## config.mk

```make
export PLATFORM = ihp-sg13g2
export DESIGN_NAME = reg_to_obi_mem
export DESIGN_NICKNAME = d
export VERILOG_FILES = /design/src/rtl/reg_to_obi_mem.sv
export SDC_FILE = /design/constraint.sdc
export NUM_CORES = 1
export LEC_CHECK = 0
export BUFFER_PORTS_ARGS = -buffer_cell sg13g2_buf_2
export CORE_UTILIZATION = 55
export CTS_CLUSTER_SIZE = 8
export DETAILED_ROUTE_END_ITERATION = 8
export GPL_TIMING_DRIVEN = 0
export PLACE_DENSITY = 0.95
export SLEW_MARGIN = 15
export SYNTH_ARGS = -nofsm -noshare
export SYNTH_HDL_FRONTEND = slang
export SYNTH_SLANG_ARGS = --single-unit
```

## constraint.sdc

```tcl
create_clock -name clk_i -period 2.7 [get_ports clk_i]
set_input_delay 0.405 -clock clk_i [delete_from_list [all_inputs] [get_ports clk_i]]
set_output_delay 0.405 -clock clk_i [all_outputs]
set_load 0.005 [all_outputs]
```

## src/rtl/reg_to_obi_mem.sv

```systemverilog
// Regbus-to-OBI memory bridge: one transaction at a time, with an alignment check
// and a response timeout that drains the late response before accepting new work.
package reg_to_obi_mem_pkg;
  typedef struct packed {
    logic        valid;
    logic [31:0] addr;
    logic        write;
    logic [31:0] wdata;
    logic [3:0]  wstrb;
  } reg_req_t;

  typedef struct packed {
    logic        ready;
    logic [31:0] rdata;
    logic        error;
  } reg_rsp_t;
endpackage

module reg_to_obi_mem #(
  parameter int unsigned ADDR_WIDTH     = 32,
  parameter int unsigned DATA_WIDTH     = 32,
  parameter int unsigned TIMEOUT_CYCLES = 64,
  parameter type         reg_req_t      = reg_to_obi_mem_pkg::reg_req_t,
  parameter type         reg_rsp_t      = reg_to_obi_mem_pkg::reg_rsp_t
) (
  input  logic                    clk_i,
  input  logic                    rst_ni,
  input  reg_req_t                reg_req_i,
  output reg_rsp_t                reg_rsp_o,
  output logic                    mem_req_o,
  input  logic                    mem_gnt_i,
  output logic [ADDR_WIDTH-1:0]   mem_addr_o,
  output logic                    mem_we_o,
  output logic [DATA_WIDTH-1:0]   mem_wdata_o,
  output logic [DATA_WIDTH/8-1:0] mem_be_o,
  input  logic                    mem_rvalid_i,
  input  logic [DATA_WIDTH-1:0]   mem_rdata_i,
  input  logic                    mem_err_i
);

  localparam int unsigned BE_W  = DATA_WIDTH / 8;
  localparam int unsigned CNT_W = (TIMEOUT_CYCLES > 2) ? $clog2(TIMEOUT_CYCLES) : 1;
  localparam logic [ADDR_WIDTH-1:0] OFF_MASK = ADDR_WIDTH'(BE_W - 1);
  localparam logic [CNT_W-1:0] CNT_LAST =
    CNT_W'((TIMEOUT_CYCLES == 0) ? 0 : TIMEOUT_CYCLES - 1);

  typedef enum logic [2:0] {IDLE, REQ, RESP, DONE, DRAIN} state_e;

  state_e                state_q, state_d;
  logic [ADDR_WIDTH-1:0] addr_q, addr_d;
  logic                  we_q, we_d;
  logic [DATA_WIDTH-1:0] wdata_q, wdata_d;
  logic [BE_W-1:0]       be_q, be_d;
  logic [DATA_WIDTH-1:0] rdata_q, rdata_d;
  logic                  error_q, error_d;
  logic                  drain_q, drain_d;
  logic [CNT_W-1:0]      cnt_q, cnt_d;

  always_ff @(posedge clk_i) begin
    if (!rst_ni) begin
      state_q <= IDLE;
      addr_q  <= '0;
      we_q    <= 1'b0;
      wdata_q <= '0;
      be_q    <= '0;
      rdata_q <= '0;
      error_q <= 1'b0;
      drain_q <= 1'b0;
      cnt_q   <= '0;
    end else begin
      state_q <= state_d;
      addr_q  <= addr_d;
      we_q    <= we_d;
      wdata_q <= wdata_d;
      be_q    <= be_d;
      rdata_q <= rdata_d;
      error_q <= error_d;
      drain_q <= drain_d;
      cnt_q   <= cnt_d;
    end
  end

  always_comb begin
    state_d = state_q;
    addr_d  = addr_q;
    we_d    = we_q;
    wdata_d = wdata_q;
    be_d    = be_q;
    rdata_d = rdata_q;
    error_d = error_q;
    drain_d = drain_q;
    cnt_d   = cnt_q;
    case (state_q)
      IDLE: begin
        if (reg_req_i.valid) begin
          addr_d  = reg_req_i.addr;
          we_d    = reg_req_i.write;
          wdata_d = reg_req_i.wdata;
          be_d    = reg_req_i.wstrb;
          rdata_d = '0;
          if (|(reg_req_i.addr & OFF_MASK)) begin
            error_d = 1'b1;
            state_d = DONE;
          end else begin
            error_d = 1'b0;
            state_d = REQ;
          end
        end
      end
      REQ: begin
        if (mem_gnt_i) begin
          cnt_d   = '0;
          state_d = RESP;
        end
      end
      RESP: begin
        if (mem_rvalid_i) begin
          error_d = mem_err_i;
          rdata_d = we_q ? '0 : mem_rdata_i;
          state_d = DONE;
        end else if ((TIMEOUT_CYCLES != 0) && (cnt_q == CNT_LAST)) begin
          // The late response is still owed by the memory; DRAIN swallows it.
          error_d = 1'b1;
          rdata_d = '0;
          drain_d = 1'b1;
          state_d = DONE;
        end else if (cnt_q != '1) begin
          cnt_d = cnt_q + CNT_W'(1);
        end
      end
      DONE: begin
        state_d = drain_q ? DRAIN : IDLE;
      end
      DRAIN: begin
        if (mem_rvalid_i) begin
          drain_d = 1'b0;
          state_d = IDLE;
        end
      end
      default: state_d = IDLE;
    endcase
  end

  always_comb begin
    mem_req_o   = (state_q == REQ);
    mem_addr_o  = addr_q & ~OFF_MASK;
    mem_we_o    = we_q;
    mem_wdata_o = wdata_q;
    mem_be_o    = be_q;
    reg_rsp_o   = '0;
    if (state_q == DONE) begin
      reg_rsp_o.ready = 1'b1;
      reg_rsp_o.rdata = rdata_q;
      reg_rsp_o.error = error_q;
    end
  end

endmodule

```

==> results of run 1 <==
-- report_power, final --
group | switching, mW | internal (mW)
sequential | 0.0327 | 2.32
combinational | 0.213 | 0.216
clock | 0.375 | 0.449
total | 0.621 | 2.99
-- registers in the layout, summed over array words and instances, names as in the netlist --
signal and count:
rdata_q 32, error_q 1, drain_q 1, cnt_q 6
addr_q 30, mem_be_o 4, mem_we_o 1, mem_wdata_o 32
state_q 3
-- routing by layer --
metal   track usage  vias to the layer above  wire length [µm]
Metal4            0                        0               231
Metal5            0                        -                 0
Metal1            -                     2500                 -
Metal3        0.152                       65              9060
Metal2        0.270                     2056             11900
-- cells by family (layout without fill, tap and decap cells) --
family	after synthesis	after routing	synth area share
AOI/OAI and AO/OA	121	121	0.122
buffers and inverters	85	344	0.106
DFF	110	110	0.563
other	2	112	0.00152
and+or+nand+nor	245	245	0.207
-- layout by cell type, fill, tap and decap left out, drive strengths merged, types with 2 or more instances in the layout --
master | Yosys | layout
nand2 | 172 | 172
or2 | 3 | 3
a22oi | 5 | 5
tielo | 1 | 2
inv | 42 | 44
nand2b | 3 | 3
nor4 | 3 | 3
buf | 43 | 300
o21ai | 40 | 40
dfrbpq | 110 | 110
and4 | 2 | 2
tiehi | 1 | 110
nor3 | 2 | 2
nor2b | 6 | 6
a21oi | 75 | 75
nor2 | 5 | 5
and2 | 38 | 38
nand3 | 9 | 9
-- metrics by stage --
| stage | cells | power (mW) |
|---|---|---|
| floorplan | 673 | 2.62 |
| global placement | 879 | 2.77 |
| detailed placement | 913 | 2.81 |
| CTS | 932 | 3.63 |
| global route | 932 | 3.73 |
| finish | 932 | 3.61 |
-- layout make-up --
class,count,share of cell area
Buffer,43,0.0614
Clock buffer,17,0.0304
Clock inverter,2,0.000844
Inverter,42,0.0177
Multi-Input combinational cell,366,0.245
Sequential cell,110,0.418
Tie cell,112,0.0630
Timing Repair Buffer,240,0.164
-- worst max-delay path: stages (launching register included) --
cell	delay, ns
dfrbpq_1	0.20
buf_8	0.08
buf_1	0.15
and3_1	0.15
buf_2	0.12
buf_2	0.12
buf_1	0.15
and2_1	0.13
buf_2	0.09
-- worst max-delay path by stage --
| stage | startpoint | endpoint | slack (ns) | depth (start not counted) |
|---|---|---|---|---|
| after global placement | reg_req_i[69] | error_q | 1.40 | 7 |
| after floorplan | rst_ni | rdata_q[10] | 1.57 | 7 |
| after detailed placement | reg_req_i[69] | mem_be_o[2] | 0.89 | 10 |
| after CTS | state_q[1] | reg_rsp_o[5] | 0.74 | 8 |
| final | state_q[1] | reg_rsp_o[5] | 0.76 | 8 |
| after global routing | state_q[1] | reg_rsp_o[5] | 0.62 | 8 |
==> out/summary.txt, run 1 <==
setup bufs post-CTS -> 0
Port Buf Inserts -> 206
vias in the first global route -> 4674
GRT overflow -> 0
hold_sp -> mem_rdata_i[5]
startpoint types -> register
library cells used by synthesis -> 29
die width -> 167 µm
Max Slew Vio Count -> 0
Final WS setup -> 0.763 ns
CP required -> 2.30 ns
Reg clk slew, reported paths -> 0.04 ns
CTS resizes -> 0
FF-to-FF Start -> state_q[2]
RD Place Congestion -> 0.587
total core area -> 16900 µm²
worst skew pair latency -> 0.33 ns
Worst Hold End -> rdata_q[5]
average cell area after synthesis -> 17.0 µm²
Initial Util -> 0.567
HP Class -> input port to register
violated checks -> max-fanout violations
fmax -> 0.516 GHz
Reg area -> 5390 µm²
H-tree Lvls -> 4
wire per inst -> 22.7 µm
outcome -> finished with violations
Hold Fails Final Rpt -> 0
Setup TNS -> 0 ns
crit-path max FO -> 8
final setup violation count -> 0
pins over their fanout limit -> 1
Fill cells -> 796
number of placement rows -> 34
clock sinks -> 110
final core occ -> 0.763
Final min period -> 1.94 ns
RSZ-0062 raised after global routing -> no
num ports -> 211
Syn Inst Count -> 563
area grow syn2layout -> 34.6%
share of post-route cells with drive strength above 1 -> 0.302
worst clock skew -> 0.00259 ns
largest net degree at the start of global routing -> 17
post-synth top area share -> 0.563
Worst R2R End -> mem_be_o[2]
Final Cell Area -> 12900 µm²
max_cap viols -> 0
first-pass GRT wire length -> 32.4 mm
residual DRC count -> 0
Synthesis Warnings -> 1
synth cell count leaders -> 162 x nand2_1, 110 x dfrbpq_1, 65 x a21oi_1
# Taps -> 0
die area -> 27900 µm²
Leak -> 332 nW
ys flop type -> dfrbpq_1
Worst Hold Depth -> 3
DRT Wirelength -> 21.2 mm
most frequent cell after synthesis -> nand2_1
placed cell area -> 12500 µm²
final net count -> 1039
CTS buffer count -> 17
initial antenna violation count -> 0
CP Capture Type -> output port
DP Worst Slack -> 0.893 ns
Multi-input gate area -> 3150 µm²
DR pass1 iterations -> 4
Synth area leaders -> dfrbpq_1 56%, nand2_1 12%, a21oi_1 6.2%
maximum VDD drop -> 6.73 mV
cell count of the worst reg-to-reg path -> 10
total track usage -> 0.102
dominant cell type by area after synthesis -> dfrbpq_1
Die Span Y -> 167 µm
CTS Root Cell -> buf_4
sequential area share after synthesis -> 0.563
#FFs+latches synth -> 110
First DRT Iteration DRCs -> 216
Via-to-Cell Ratio -> 4.96
worst slew pin tran -> 0.264 ns
Pwr Density -> 280 nW/µm²
fin crit share -> 0.718
DR vias -> 4621
CTS Hold Bufs -> 0
Detail Route Antenna Nets -> 0
Antenna diodes -> 0
Rel. slew slack -> 0.895
critical path class -> register to output port
Bufs on Longest Clock Path -> 2
Synth Cell Area -> 9580 µm²
worst reg-to-reg setup slack -> 1.06 ns
Worst Path Arrival -> 1.53 ns
TritonCTS clock tree -> built
Hold WS -> 0.230 ns
Detailed Place HPWL -> 17.6 mm
Note: power is estimated with default switching activity, not from simulation.
==> inputs of run 2 (changes only) <==
ABC_AREA = 1   (was not set)
CORE_UTILIZATION = 46   (was 55)
PLACE_DENSITY = 0.89   (was 0.95)
clock period = 1.7 ns   (was 2.7 ns; I/O delays follow)
==> out/summary.txt, run 2 <==
outcome -> finished with violations
violated checks -> max-fanout violations
Slowest-stage cell, CP -> dfrbpq_1
CP cell instances -> inv_2, nor3_2, nand3_1, buf_8, buf_2, nand2_2, buf_8, buf_4, inv_16, buf_16, buf_4, nor2_2, nor2_2
library cells used by synthesis -> 25
Max Slew Vio Count -> 0
residual DRC count -> 0
Metal2 WL -> 13.6 mm
worst reg-to-reg setup slack -> 0.08 ns
Total Power -> 7.31 mW
fmax -> 0.616 GHz
largest net degree at the start of global routing -> 17
critical path class -> register to register
CP required -> 1.88 ns
crit-path max FO -> 8
Syn Inst Count -> 644
pins over their fanout limit -> 1
CTS buffer count -> 17
Reg clk slew, reported paths -> 0.03 ns
hold_sp -> reg_req_i[53]
CP Buf/Inv Count -> 8
Antenna diodes -> 0
ys flop type -> dfrbpq_1
DR vias -> 5300
initial antenna violation count -> 0
First DRT Iteration DRCs -> 349
placed cell area -> 12900 µm²
vias in the first global route -> 5202
Worst R2R End -> rdata_q[4]
most common cell after layout, fill and taps aside -> buf_2
sequential area share after synthesis -> 0.545
CTS Hold Bufs -> 0
Hold Fails Final Rpt -> 0
DRT Wirelength -> 24.7 mm
Max stage delay on crit path -> 0.25 ns
fin crit share -> 0.955
area grow syn2layout -> 38.4%
wire per inst -> 24.1 µm
Synth Cell Area -> 9890 µm²
Final WS setup -> 0.0772 ns
Detail Route Antenna Nets -> 0
CTS Root Cell -> buf_8
DR pass1 iterations -> 5
RD Place Congestion -> 0.595
share of post-route cells with drive strength above 1 -> 0.288
worst skew pair latency -> 0.29 ns
maximum VDD drop -> 26.3 mV
H-tree Lvls -> 4
DP Worst Slack -> -0.250 ns
#FFs+latches synth -> 110
Initial Util -> 0.472
number of placement rows -> 38
Pwr Density -> 534 nW/µm²
most frequent cell after synthesis -> dfrbpq_1
final core occ -> 0.653
max_cap viols -> 0
TritonCTS clock tree -> built
final net count -> 1131
Leak -> 549 nW
Final min period -> 1.62 ns
Worst Hold Depth -> 3
num ports -> 211
Port Buf Inserts -> 207
clock sinks -> 110
Die Span Y -> 182 µm
dpl cells -> 1002
die width -> 182 µm
HP Class -> input port to register
total track usage -> 0.0994
Worst Path Arrival -> 1.80 ns
total core area -> 21000 µm²
Rel. slew slack -> 0.914
synth cell count leaders -> 110 x dfrbpq_1, 89 x inv_1, 82 x nand2_1
Hold WS -> 0.163 ns
routed wl Metal4 -> 1.07 mm
startpoint types -> register
worst slew pin tran -> 0.217 ns
worst clock skew -> 0.00350 ns
Synth area leaders -> dfrbpq_1 54%, a21oi_1 7.0%, o21ai_1 6.5%
DR WL Metal3 -> 10.0 mm
Fill cells -> 1035
RSZ-0062 raised after global routing -> yes
die area -> 33000 µm²
dominant cell type by area after synthesis -> dfrbpq_1
Worst Hold End -> addr_q[16]
Final Cell Area -> 13700 µm²
post-route insts no fill -> 1024
# Taps -> 0
final setup violation count -> 0
first-pass GRT wire length -> 36.8 mm
CP Capture Type -> register
most frequent cells in the layout -> 217 x buf_2, 110 x dfrbpq_1, 110 x tiehi
average cell area after synthesis -> 15.4 µm²
Detailed Place HPWL -> 20.3 mm
Setup TNS -> 0 ns
GRT overflow -> 0
FF-to-FF Start -> state_q[1]
Bufs on Longest Clock Path -> 2
family with the most delay on the worst path -> buffers and inverters
cell count of the worst reg-to-reg path -> 13
post-synth top area share -> 0.545
Synthesis Warnings -> 1
Via-to-Cell Ratio -> 5.18
run 2: per-layer routing:
metal | GRT usage | vias to the layer above | part of all wire
Metal5 | 0 | - | 0.00049
Metal4 | 0 | 4 | 0.043
Metal2 | 0.271 | 2350 | 0.55
Metal3 | 0.142 | 172 | 0.41
Metal1 | - | 2774 | -
run 2: layout make-up:
| class | instances | area [µm²] | area share |
|---|---|---|---|
| timing repair buffer | 251 | 2220 | 0.162 |
| sequential | 110 | 5390 | 0.394 |
| clock buffer | 17 | 749 | 0.0548 |
| inverter | 91 | 532 | 0.0388 |
| clock inverter | 2 | 10.9 | 0.000796 |
| multi-input combinational | 396 | 3520 | 0.257 |
| buffer | 45 | 450 | 0.0329 |
| tie | 112 | 813 | 0.0594 |
run 2: cell families after synthesis:
kind of cell	share of synthesized area
simple gates	0.219
compound gates	0.135
buf+inv	0.0987
flops	0.545
other cells	0.00147
xor+xnor	0.00147
run 2: repair_timing:
action | CTS | global route
gates resized for setup | 7 | 4
setup buffers | 0 | 3
pin swaps | 0 | 2
setup endpoints to repair | 40 | 23
run 2: tightest hold or removal path: cells and delay by family:
kind	cells	cell delay (ns)
AOI/OAI and AO/OA	2	0.11
buffers and inverters	1	0.06
run 2: worst max-delay path by stage:
stage / start / endpoint / slack (ns) / depth (start not counted)
detailed placement: cnt_q[1] / rdata_q[24] / -0.25 / 14
CTS: cnt_q[1] / rdata_q[24] / 0.04 / 14
global placement: state_q[1] / reg_rsp_o[12] / 0.30 / 6
floorplan: cnt_q[1] / rdata_q[12] / 0.62 / 11
finish: state_q[1] / rdata_q[4] / 0.08 / 13
global route: state_q[0] / reg_rsp_o[11] / -0.01 / 7
run 2: report_power, final:
group	switching (mW)	internal, mW
sequential	0.112	3.92
clock	0.723	1.41
combinational	0.625	0.520
total	1.46	5.85
==> inputs of run 3 (changes only) <==
CORE_ASPECT_RATIO = 0.6   (was not set)
==> out/summary.txt, run 3 (synthesis gave the netlist of run 2 again) <==
outcome -> finished with violations
violated checks -> max-fanout violations
CTS Root Cell -> buf_8
Final Cell Area -> 13700 µm²
H-tree Lvls -> 4
DR vias -> 5122
Slowest-stage cell, CP -> dfrbpq_2
Antenna diodes -> 0
Detail Route Antenna Nets -> 0
Leak -> 519 nW
Setup TNS -> 0 ns
Final min period -> 1.59 ns
area grow syn2layout -> 38.4%
initial antenna violation count -> 0
Metal2 WL -> 13.3 mm
Reg clk slew, reported paths -> 0.03 ns
die width -> 224 µm
First DRT Iteration DRCs -> 214
final net count -> 1131
residual DRC count -> 0
CTS buffer count -> 17
first-pass GRT wire length -> 38.3 mm
final setup violation count -> 0
Worst Path Arrival -> 1.76 ns
Hold WS -> 0.163 ns
fmax -> 0.629 GHz
crit-path max FO -> 8
worst clock skew -> 0.00654 ns
DR pass1 iterations -> 4
fin crit share -> 0.935
CP Buf/Inv Count -> 7
# Taps -> 0
largest net degree at the start of global routing -> 17
DR WL Metal3 -> 11.6 mm
worst skew pair latency -> 0.29 ns
Port Buf Inserts -> 207
share of post-route cells with drive strength above 1 -> 0.291
family with the most delay on the worst path -> buffers and inverters
clock sinks -> 110
maximum VDD drop -> 8.00 mV
CP required -> 1.87 ns
num ports -> 211
number of placement rows -> 29
GRT overflow -> 0
critical path class -> register to register
TritonCTS clock tree -> built
wire per inst -> 24.8 µm
worst slew pin tran -> 0.235 ns
CP cell instances -> nand2_2, nor3_2, nand3_1, nand3_1, buf_8, buf_2, nand2_2, buf_8, buf_4, inv_16, buf_16, buf_4, nor2_2, nor2_2
Hold Fails Final Rpt -> 0
Rel. slew slack -> 0.906
total core area -> 20700 µm²
Detailed Place HPWL -> 21.3 mm
placed cell area -> 12900 µm²
RSZ-0062 raised after global routing -> no
HP Class -> input port to register
Max stage delay on crit path -> 0.21 ns
max_cap viols -> 0
DRT Wirelength -> 25.4 mm
Die Span Y -> 149 µm
CP Capture Type -> register
routed wl Metal4 -> 477 µm
Max Slew Vio Count -> 0
most frequent cells in the layout -> 218 x buf_2, 110 x tiehi, 108 x dfrbpq_1
CTS Hold Bufs -> 0
Total Power -> 7.33 mW
Initial Util -> 0.478
total track usage -> 0.101
Via-to-Cell Ratio -> 5.00
Pwr Density -> 536 nW/µm²
RD Place Congestion -> 0.571
startpoint types -> register
most common cell after layout, fill and taps aside -> buf_2
pins over their fanout limit -> 1
die area -> 33300 µm²
vias in the first global route -> 5376
Bufs on Longest Clock Path -> 2
## run 3: changes by cell type in the layout (fill, tap and decap cells not counted)
cell / delta
dfrbpq_1: -2
inv_4: -1
buf_1: -1
inv_2: +1
dfrbpq_2: +2
buf_2: +1
## run 3: report_power, final
part / internal, mW / switching (mW) / total [mW]
clock: 1.41 / 0.731 / 2.14
combinational: 0.520 / 0.643 / 1.16
sequential: 3.92 / 0.108 / 4.03
total: 5.85 / 1.48 / 7.33
## run 3: through the flow
stage / utilization / cells / setup WS, ns
finish: 0.662 / 1024 / 0.110
global route: 0.662 / 1024 / 0.00403
CTS: 0.660 / 1021 / 0.0165
detailed placement: 0.622 / 1002 / -0.308
global placement: 0.608 / 961 / 0.338
floorplan: - / 754 / 0.624
## run 3: worst paths after layout
kind	slack, ns	cells after the start	endpoint	start
max	0.11	14	rdata_q[12]	cnt_q[1]
min	0.16	3	addr_q[6]	reg_req_i[43]
max reg2reg	0.11	14	rdata_q[12]	cnt_q[1]
min reg2reg	0.28	2	addr_q[6]	addr_q[6]
## run 3: layout make-up
class / count / area, µm²
Multi-Input combinational cell: 396 / 3520
Clock inverter: 2 / 10.9
Timing Repair Buffer: 251 / 2220
Inverter: 91 / 528
Sequential cell: 110 / 5390
Fill cell: 1066 / 6990
Buffer: 45 / 450
Tie cell: 112 / 813
Clock buffer: 17 / 749
## run 3: what timing repair did
action	4_1_cts	5_1_grt
setup buffers	0	3
endpoints found under the hold margin	0	0
pin swaps	0	2
gates resized for setup	7	6
endpoints found under the setup margin	42	32
## run 3: worst reg2reg max path, delay by kind of cell (launching register included)
kind / cells / stage delay, ns
simple gates: 7 / 0.59
buf+inv: 7 / 0.66
flops: 1 / 0.21
## run 3: per-layer routing
| metal | up-vias | track usage | part of all wire |
|---|---|---|---|
| Metal3 | 73 | 0.166 | 0.46 |
| Metal4 | 0 | 0.00394 | 0.019 |
| Metal1 | 2772 | - | - |
| Metal5 | - | 0 | 0 |
| Metal2 | 2277 | 0.241 | 0.53 |
